$ cat config.mk
export PLATFORM = asap7
export DESIGN_NAME = serial_twos_complement
export DESIGN_NICKNAME = d
export VERILOG_FILES = /design/src/rtl/serial_twos_complement.sv
export SDC_FILE = /design/constraint.sdc
export NUM_CORES = 1
export LEC_CHECK = 0
export BUFFER_PORTS_ARGS = -buffer_cell BUFx4_ASAP7_75t_R
export CAP_MARGIN = 20
export CORE_MARGIN = 1
export CORE_UTILIZATION = 51
export CORNER = TC
export CTS_CLUSTER_SIZE = 8
export DETAILED_ROUTE_END_ITERATION = 7
export HOLD_SLACK_MARGIN = 8.0
export PLACE_DENSITY = 0.75
export SLEW_MARGIN = 20
export SYNTH_ARGS = -nofsm -noshare
export SYNTH_HDL_FRONTEND = slang
export SYNTH_SLANG_ARGS = --single-unit
$ cat constraint.sdc
# times in ps, capacitances in fF
create_clock -name clk -period 220 [get_ports clk]
set_input_delay 22 -clock clk [delete_from_list [all_inputs] [get_ports clk]]
set_output_delay 22 -clock clk [all_outputs]
set_load 0.5 [all_outputs]
$ cat src/rtl/serial_twos_complement.sv
// rtl/serial_twos_complement.sv - bit-serial LSB-first two's-complement negator with overflow flag
module serial_twos_complement #(
    parameter int WIDTH = 5,
    parameter int CNT_W = 3
) (
    input  logic             clk,
    input  logic             rst_n,
    input  logic             in_valid,
    output logic             in_ready,
    input  logic [WIDTH-1:0] in_data,
    output logic             out_valid,
    input  logic             out_ready,
    output logic [WIDTH-1:0] out_data,
    output logic             out_ovf,
    output logic             busy
);

    typedef enum logic [1:0] {
        IDLE  = 2'd0,
        SHIFT = 2'd1,
        DONE  = 2'd2
    } state_t;

    state_t state;
    state_t state_next;

    logic [WIDTH-1:0] sr;
    logic [WIDTH-1:0] result;
    logic [CNT_W-1:0] cnt;
    logic             seen_one;
    logic             ovf;

    logic bit_in;
    logic bit_out;
    logic last_bit;

    // Bits up to and including the first 1 pass through; every later bit is inverted.
    assign bit_in   = sr[0];
    assign bit_out  = seen_one ? ~bit_in : bit_in;
    assign last_bit = (cnt == CNT_W'(WIDTH - 1));

    assign in_ready  = (state == IDLE);
    assign out_valid = (state == DONE);
    assign busy      = (state != IDLE);
    assign out_data  = result;
    assign out_ovf   = ovf;

    // State register.
    always_ff @(posedge clk) begin
        if (!rst_n) begin
            state <= IDLE;
        end else begin
            state <= state_next;
        end
    end

    // Next-state decode: accept in IDLE, WIDTH shift cycles, hold in DONE until consumed.
    always_comb begin
        state_next = state;
        case (state)
            IDLE:    if (in_valid)  state_next = SHIFT;
            SHIFT:   if (last_bit)  state_next = DONE;
            DONE:    if (out_ready) state_next = IDLE;
            default: state_next = IDLE;
        endcase
    end

    // Datapath: latch word on accept, then emit one negated bit per clock into result MSB.
    always_ff @(posedge clk) begin
        if (!rst_n) begin
            sr       <= '0;
            result   <= '0;
            cnt      <= '0;
            seen_one <= 1'b0;
            ovf      <= 1'b0;
        end else begin
            case (state)
                IDLE: begin
                    if (in_valid) begin
                        sr       <= in_data;
                        cnt      <= '0;
                        seen_one <= 1'b0;
                    end
                end
                SHIFT: begin
                    result   <= {bit_out, result[WIDTH-1:1]};
                    sr       <= sr >> 1;
                    seen_one <= seen_one | bit_in;
                    cnt      <= cnt + CNT_W'(1);
                    // Only the most-negative word reaches its MSB with no earlier 1 and a 1 there.
                    if (last_bit) begin
                        ovf <= ~seen_one & bit_in;
                    end
                end
                default: begin
                end
            endcase
        end
    end

endmodule

# Word level (Yosys, flattened, before mapping)
# Index checks and enable logic that the tools add are counted.
# word_totals
ff_bits	17
input_bits	9
output_inout_bits	9
wordCells	34
# op_classes
add_sub_neg	1
n_eq_ne	6
n_mux	11
bitwise	4
n_reduce_logical	6
# ops
op	n
$pmux 5 s2	1
$mux 2	3
$pmux 2 s3	1
$pmux 3 s2	1
$mux 5	1
$ne 2x2->1 const B	2
$reduce_and 2->1	2
$reduce_bool 2->1	2
$add 3x1->3 const B	1
$eq 3x3->1 const B	1
$mux 3	1
$reduce_and 3->1	1
$eq 2x1->1 const B	1
$eq 2x2->1 const B	1
$logic_not 2->1	1
$mux 1	2
$ne 2x1->1 const B	1
$not 1->1	2
$pmux 1 s2	1
$and 1x1->1	1
$or 1x1->1	1

# Logic depth before layout (Yosys ltp)
# Gate-level depths: netlist of the first run.
# logic_depth
word_depth	3
ltp_mapped	5
depth_no_buf	4

# Least setup slack after synthesis of the first run
# No wires, ideal clock.
# synth_path
path_kind	flip-flop to flip-flop
startpoint	register state[0]
endpoint	register sr[4]
setup_ps	14.8
arrival_ps	192.5
required_ps	205.2
path_slack_ps	12.8
stages_incl_launch_ff	6
n_path_buf	1
synth_period_minus_slack_ps	207.2
path_cell_list	DFFHQNx1 INVx4 BUFx6f OAI21x1 AO32x1 AND2x4
# synth_via
elab_chain_cells	3
elab_cells_between_ends	6
cone_classes	eq/ne: 2; mux: 1; reduce/logical: 3
# synth_lines
element	line_no	source
from (decl)	24	state_t state;
from (signal assigned)	53	state <= state_next;
$eq 2x1->1 or $logic_not 2->1 (tied branches)	77	case (state)
$reduce_bool 2->1 (no line) or $ne 2x2->1 (tied branches)	-	
$reduce_and 2->1 (no line)	-	
to (signal assigned)	80	sr <= in_data;
to (signal assigned)	87	sr <= sr >> 1;
to (decl)	27	logic [WIDTH-1:0] sr;
# Several ways; a longest one is shown, not always the timed one.
# A chain may end at the register's enable or synchronous reset.

# Final worst setup path of the first run
# layout_path
startpoint	register state[1]
endpoint	output port in_ready
# layout_via
elab_chain_cells	1
# layout_lines
element	line_no	source
$logic_not 2->1	42	assign in_ready = (state == IDLE);
to (decl)	9	output logic in_ready,
# No other way between the ends.

==> results of run 1 <==
-- synth_stat cells, drive strengths merged, types with 2 or more instances --
| library cell | n | area [um2] |
|---|---|---|
| AND2 | 5 | 0.496 |
| BUF | 5 | 0.569 |
| AND3 | 6 | 0.525 |
| INV | 19 | 0.889 |
| NOR2 | 3 | 0.262 |
| NAND2 | 3 | 0.321 |
| OA21 | 10 | 1.02 |
| AO21 | 11 | 0.962 |
| OA211 | 8 | 0.933 |
| OR4 | 2 | 0.204 |
| DFFHQN | 17 | 4.96 |
-- power breakdown --
part | total [mW] | switching, mW | internal, mW
sequential | 0.103 | 0.00372 | 0.0991
combinational | 0.0441 | 0.0182 | 0.0258
clock | 0.0459 | 0.0273 | 0.0186
-- final timing paths --
check | cells after the start | endpoint | slack, ps | start
hold / removal | 2 | sr[1] | 14 | rst_n
setup reg to reg | 5 | sr[0] | 16 | state[1]
setup / recovery | 4 | in_ready | 6 | state[1]
hold reg to reg | 2 | cnt[2] | 65 | cnt[2]
-- state kept, by name, summed over array words and instances (netlist names) --
| name | cells |
|---|---|
| cnt | 3 |
| out_data | 5 |
| out_ovf | 1 |
| seen_one | 1 |
| sr | 5 |
| state | 2 |
-- cells by family after synthesis --
family,share of synthesized area (%)
buffers and inverters,11.9
DFF,40.3
xor gates and xnor gates,1.30
AOI/OAI and AO/OA,26.8
and+or+nand+nor,19.7
-- stage by stage --
stage	utilization [%]	cells	hold WS, ps	total power, mW	worst slack [ps]
after floorplan	-	97	31.9	0.138	12.8
after global placement	66.7	148	64.6	0.151	16.7
after detailed placement	66.7	148	64.9	0.151	15.4
after CTS	68.4	153	13.6	0.193	6.82
after global routing	68.4	153	12.2	0.198	1.18
final	68.4	153	14.0	0.193	6.07
-- layer usage --
metal,GRT usage [%],share of wire (%),vias up
M1,-,-,372
M4,2.06,7.3,11
M3,10.9,47,44
M5,2.71,4.4,0
M2,11.1,40,456
M7,0,0,-
M6,0,0,0
-- cell type report --
cell class              count  area, um2
fillers                   135       7.04
multi-input cells          56       5.88
flip-flops and latches     17       4.96
repair buffers             23       2.26
well taps                  34      0.991
inverters                  19      0.889
clock buffers               4      0.292
==> out/qor.yml, run 1 <==
outcome:
  status: "finished clean"
timing:
  finalSetupViolCount: 0
  hold_violations: 0
  worstMarginPinSlew_ps: 52.1
  drv_slew: 0
  setup_tns_ps: 0
  max_freq_ghz: 4.67
  rsz0062_at_grt: "no"
  slew_headroom_pct: 83.7
  fin_crit_ps: 214
  finClkSkew_ps: 3.12
  fin_crit_sh_pct: 97.2
drt:
  wl_m3_um: 96
  via_per_inst: 5.77
  dr_wl_m4_um: 15
  vias: 883
  m2_length_um: 83
  drt_pass1_iterations: 2
  drt-wirelength-per-cell_um: 1.34
  drt_iter0_drc: 20
  wl_um: 205
  ant_nets: 0
  drc: 0
die:
  std_cell_rows: 17
  die-area_um2: 47.7
  initial_utilization_pct: 55.1
  fp.dieH_um: 6.91
  io_pins: 18
  die_x_um: 6.91
  core_area_um2: 22.3
critical_path:
  crit_required_ps: 198
  crit_chain: "BUFx3, NAND2x2, INVx2, BUFx4"
  cp_slowest_cell: "DFFHQNx1"
  critPathKind: "register to output port"
  path_buf_inv: 3
  start_kind: "register"
  slowest_delay_ps: 64
  crit_fanout: 8
  endpoint_kind: "output port"
  crit_family: "buffers and inverters"
  critPathArrivalTime_ps: 192
finish:
  final_cell_mix: "INVx1 (17), DFFHQNx1 (17), BUFx4 (17)"
  antenna_cells: 0
  drive_gt1_share_pct: 47.1
  area_delta_synth_final_pct: 24.2
  final_area_um2: 15.3
  nets: 129
logic_synthesis:
  ys_ff_latch: 17
  synth_top_flop_cell: "DFFHQNx1"
  syn_nets: 106
  synth_cell_types: 26
  syn_avg_cell_area_um2: 0.127
  ys_warn_count: 1
  syn_inst: 97
  synth_area_um2: 12.3
  synthArstFlopShare_pct: 0
  ys_seq_area_share_pct: 40.3
placed_design:
  port_buffers: 17
  placed_area_um2: 14.9
  gp_congestion: 0.501
  place_hpwl_um: 159
job:
  drv_cap: 0
global_route:
  gr-total-overflow: 0
  grt_pass1_wl_um: 339
  grt_pass1_vias: 862
  grt_max_degree: 17
  grt.total_usage_pct: 5.48
clocking:
  postCtsSetupRepairBufs: 1
  cts.reportedPaths.clkPinSlew_ps: 29
  htree_levels: 1
  clk_path_buf_depth: 2
  cts_tree: "built"
  clk_latency_ps: 44
  cts-root-buf: "BUFx2"
  post_cts_resized: 0
  clkSinkCount: 17
  cts_buffers: 3
  hold_buffers: 0
power:
  p_leak_nw: 14.2
  vdd_drop_max_uv: 4540
  powerDensity_mw_per_mm2: 12600
hold_path:
  hp-class: "input pin to register"
No activity file was read; power rests on OpenSTA's default activity.
==> inputs of run 2 (changes only) <==
--- a/config.mk
+++ b/config.mk
@@ -5,15 +5,15 @@
 export SDC_FILE = /design/constraint.sdc
 export NUM_CORES = 1
 export LEC_CHECK = 0
-export BUFFER_PORTS_ARGS = -buffer_cell BUFx4_ASAP7_75t_R
 export CAP_MARGIN = 20
 export CORE_MARGIN = 1
 export CORE_UTILIZATION = 51
 export CORNER = TC
 export CTS_CLUSTER_SIZE = 8
 export DETAILED_ROUTE_END_ITERATION = 7
-export HOLD_SLACK_MARGIN = 8.0
-export PLACE_DENSITY = 0.75
+export DONT_BUFFER_PORTS = 1
+export PLACE_DENSITY = 0.69
+export RECOVER_POWER = 25
 export SLEW_MARGIN = 20
 export SYNTH_ARGS = -nofsm -noshare
 export SYNTH_HDL_FRONTEND = slang
==> out/qor.yml, run 2 (same netlist as run 1, synthesis figures left out) <==
global_route:
  gr-total-overflow: 0  # unchanged
  grt_pass1_vias: 781  # -9.4%
  grt.total_usage_pct: 5.43  # -0.042 points
  grt_pass1_wl_um: 339  # unchanged
  grt_max_degree: 17  # unchanged
timing:
  max_freq_ghz: 4.87  # +4.1%
  setup_tns_ps: 0  # unchanged
  finalSetupViolCount: 0  # unchanged
  fin_crit_sh_pct: 93.4  # -3.9 points
  hold_violations: 0  # unchanged
  rsz0062_at_grt: "no"
  fin_crit_ps: 205  # -8.48 ps
  slew_headroom_pct: 82.4  # -1.3 points
  worstMarginPinSlew_ps: 56.4  # +4.28 ps
  setup_ws_ps: 14.6  # +8.48 ps
  drv_slew: 0  # unchanged
  finClkSkew_ps: 3.16  # +0.0386 ps
drt:
  wl_m3_um: 88  # -8.3%
  dr_wl_m4_um: 21  # +40%
  m2_length_um: 87  # +4.8%
  via_per_inst: 6.09  # +5.4%
  drt-wirelength-per-cell_um: 1.45  # +8.0%
  drt_pass1_iterations: 2  # unchanged
  drt_iter0_drc: 9  # -55%
  wl_um: 204  # -0.49%
  drc: 0  # unchanged
  ant_nets: 0  # unchanged
  vias: 858  # -2.8%
clocking:
  postCtsSetupRepairBufs: 0  # -1
  post_cts_resized: 0  # unchanged
  cts_buffers: 3  # unchanged
  clk_latency_ps: 44  # about the same
  htree_levels: 1  # unchanged
  cts_tree: "built"
  cts.reportedPaths.clkPinSlew_ps: 28  # about the same
  cts-root-buf: "BUFx2"
  clkSinkCount: 17  # unchanged
  clk_path_buf_depth: 2  # unchanged
  hold_buffers: 5  # +5
finish:
  area_delta_synth_final_pct: 12.7
  fill_cells: 146  # +8.1%
  drive_gt1_share_pct: 41.1  # -5.9 points
  antenna_cells: 0  # unchanged
  nets: 117  # -9.3%
  final_cell_mix: "INVx1 (17), DFFHQNx1 (17), BUFx2 (12)"
critical_path:
  timing.rr.start: "state[1]"
  startpoint: "state[1]"
  critPathKind: "register to register"
  crit_fanout: 15  # +7
  critPathArrivalTime_ps: 248  # +56 ps
  start_kind: "register"
  crit_required_ps: 262  # +64 ps
  endpoint_kind: "register"
die:
  fp.dieH_um: 6.91  # unchanged
  core_area_um2: 22.3  # unchanged
  die-area_um2: 47.7  # unchanged
  die_x_um: 6.91  # unchanged
  std_cell_rows: 17  # unchanged
  initial_utilization_pct: 55.1  # unchanged
  io_pins: 18  # unchanged
placed_design:
  gp_congestion: 0.480  # -4.1%
  place_ws_ps: 15.8  # +0.437 ps
  port_buffers: 0  # -17
  place_hpwl_um: 153  # -3.8%
job:
  drv_cap: 0  # unchanged
hold_path:
  holdCritStartpoint: "in_valid"
  hp-class: "input pin to register"
power:
  vdd_drop_max_uv: 4670  # +2.9%
  powerDensity_mw_per_mm2: 13300  # +5.7%
  p_leak_nw: 11.6  # -18%
outcome:
  status: "finished clean"
==> run 2: report_power, final <==
group | total [mW] | internal, mW | switching (mW)
logic | 0.0364 | 0.0193 | 0.0171
clock network | 0.0456 | 0.0185 | 0.0271
registers | 0.103 | 0.0991 | 0.00367
==> run 2: critical path, cell delays in order (launching register included) <==
cell and delay (ps):
DFFHQNx1 68, BUFx3 40, OA21x2 31, OA211x2 40, OA21x2 24
==> run 2: area by class of cell <==
class | count | area (um2) | share of cell area (%)
clock buffers | 4 | 0.292 | 2.11
inverters | 19 | 0.889 | 6.42
multi-input cells | 56 | 5.88 | 42.4
flip-flops and latches | 17 | 4.96 | 35.8
well taps | 34 | 0.991 | 7.16
repair buffers | 11 | 0.846 | 6.11
==> run 2: path summary, 6_finish.rpt <==
check | to | slack, ps | cells past startpoint
setup reg to reg | sr[1] | 15 | 4
setup / recovery | sr[1] | 15 | 4
hold reg to reg | cnt[2] | 67 | 2
hold / removal | state[0] | 4 | 2
==> run 2: layer usage <==
metal | track usage, % | part of all wire, % | up-vias
M2 | 12.0 | 43 | 449
M5 | 2.19 | 3.4 | 0
M7 | 0 | 0 | -
M4 | 2.83 | 10 | 11
M6 | 0 | 0 | 0
M3 | 9.75 | 43 | 50
M1 | - | - | 348
==> run 2: stage by stage <==
stage	cell area, um2	power, mW	hold WS, ps	utilization [%]	instances
6_report	13.9	0.185	4.08	62.1	141
5_1_grt	13.9	0.191	1.35	62.1	141
3_5_place_dp	13.0	0.140	26.3	58.2	129
3_3_place_gp	13.0	0.140	26.4	58.2	129
4_1_cts	13.6	0.185	0.0771	61.1	138
2_1_floorplan	12.3	0.138	31.9	-	97
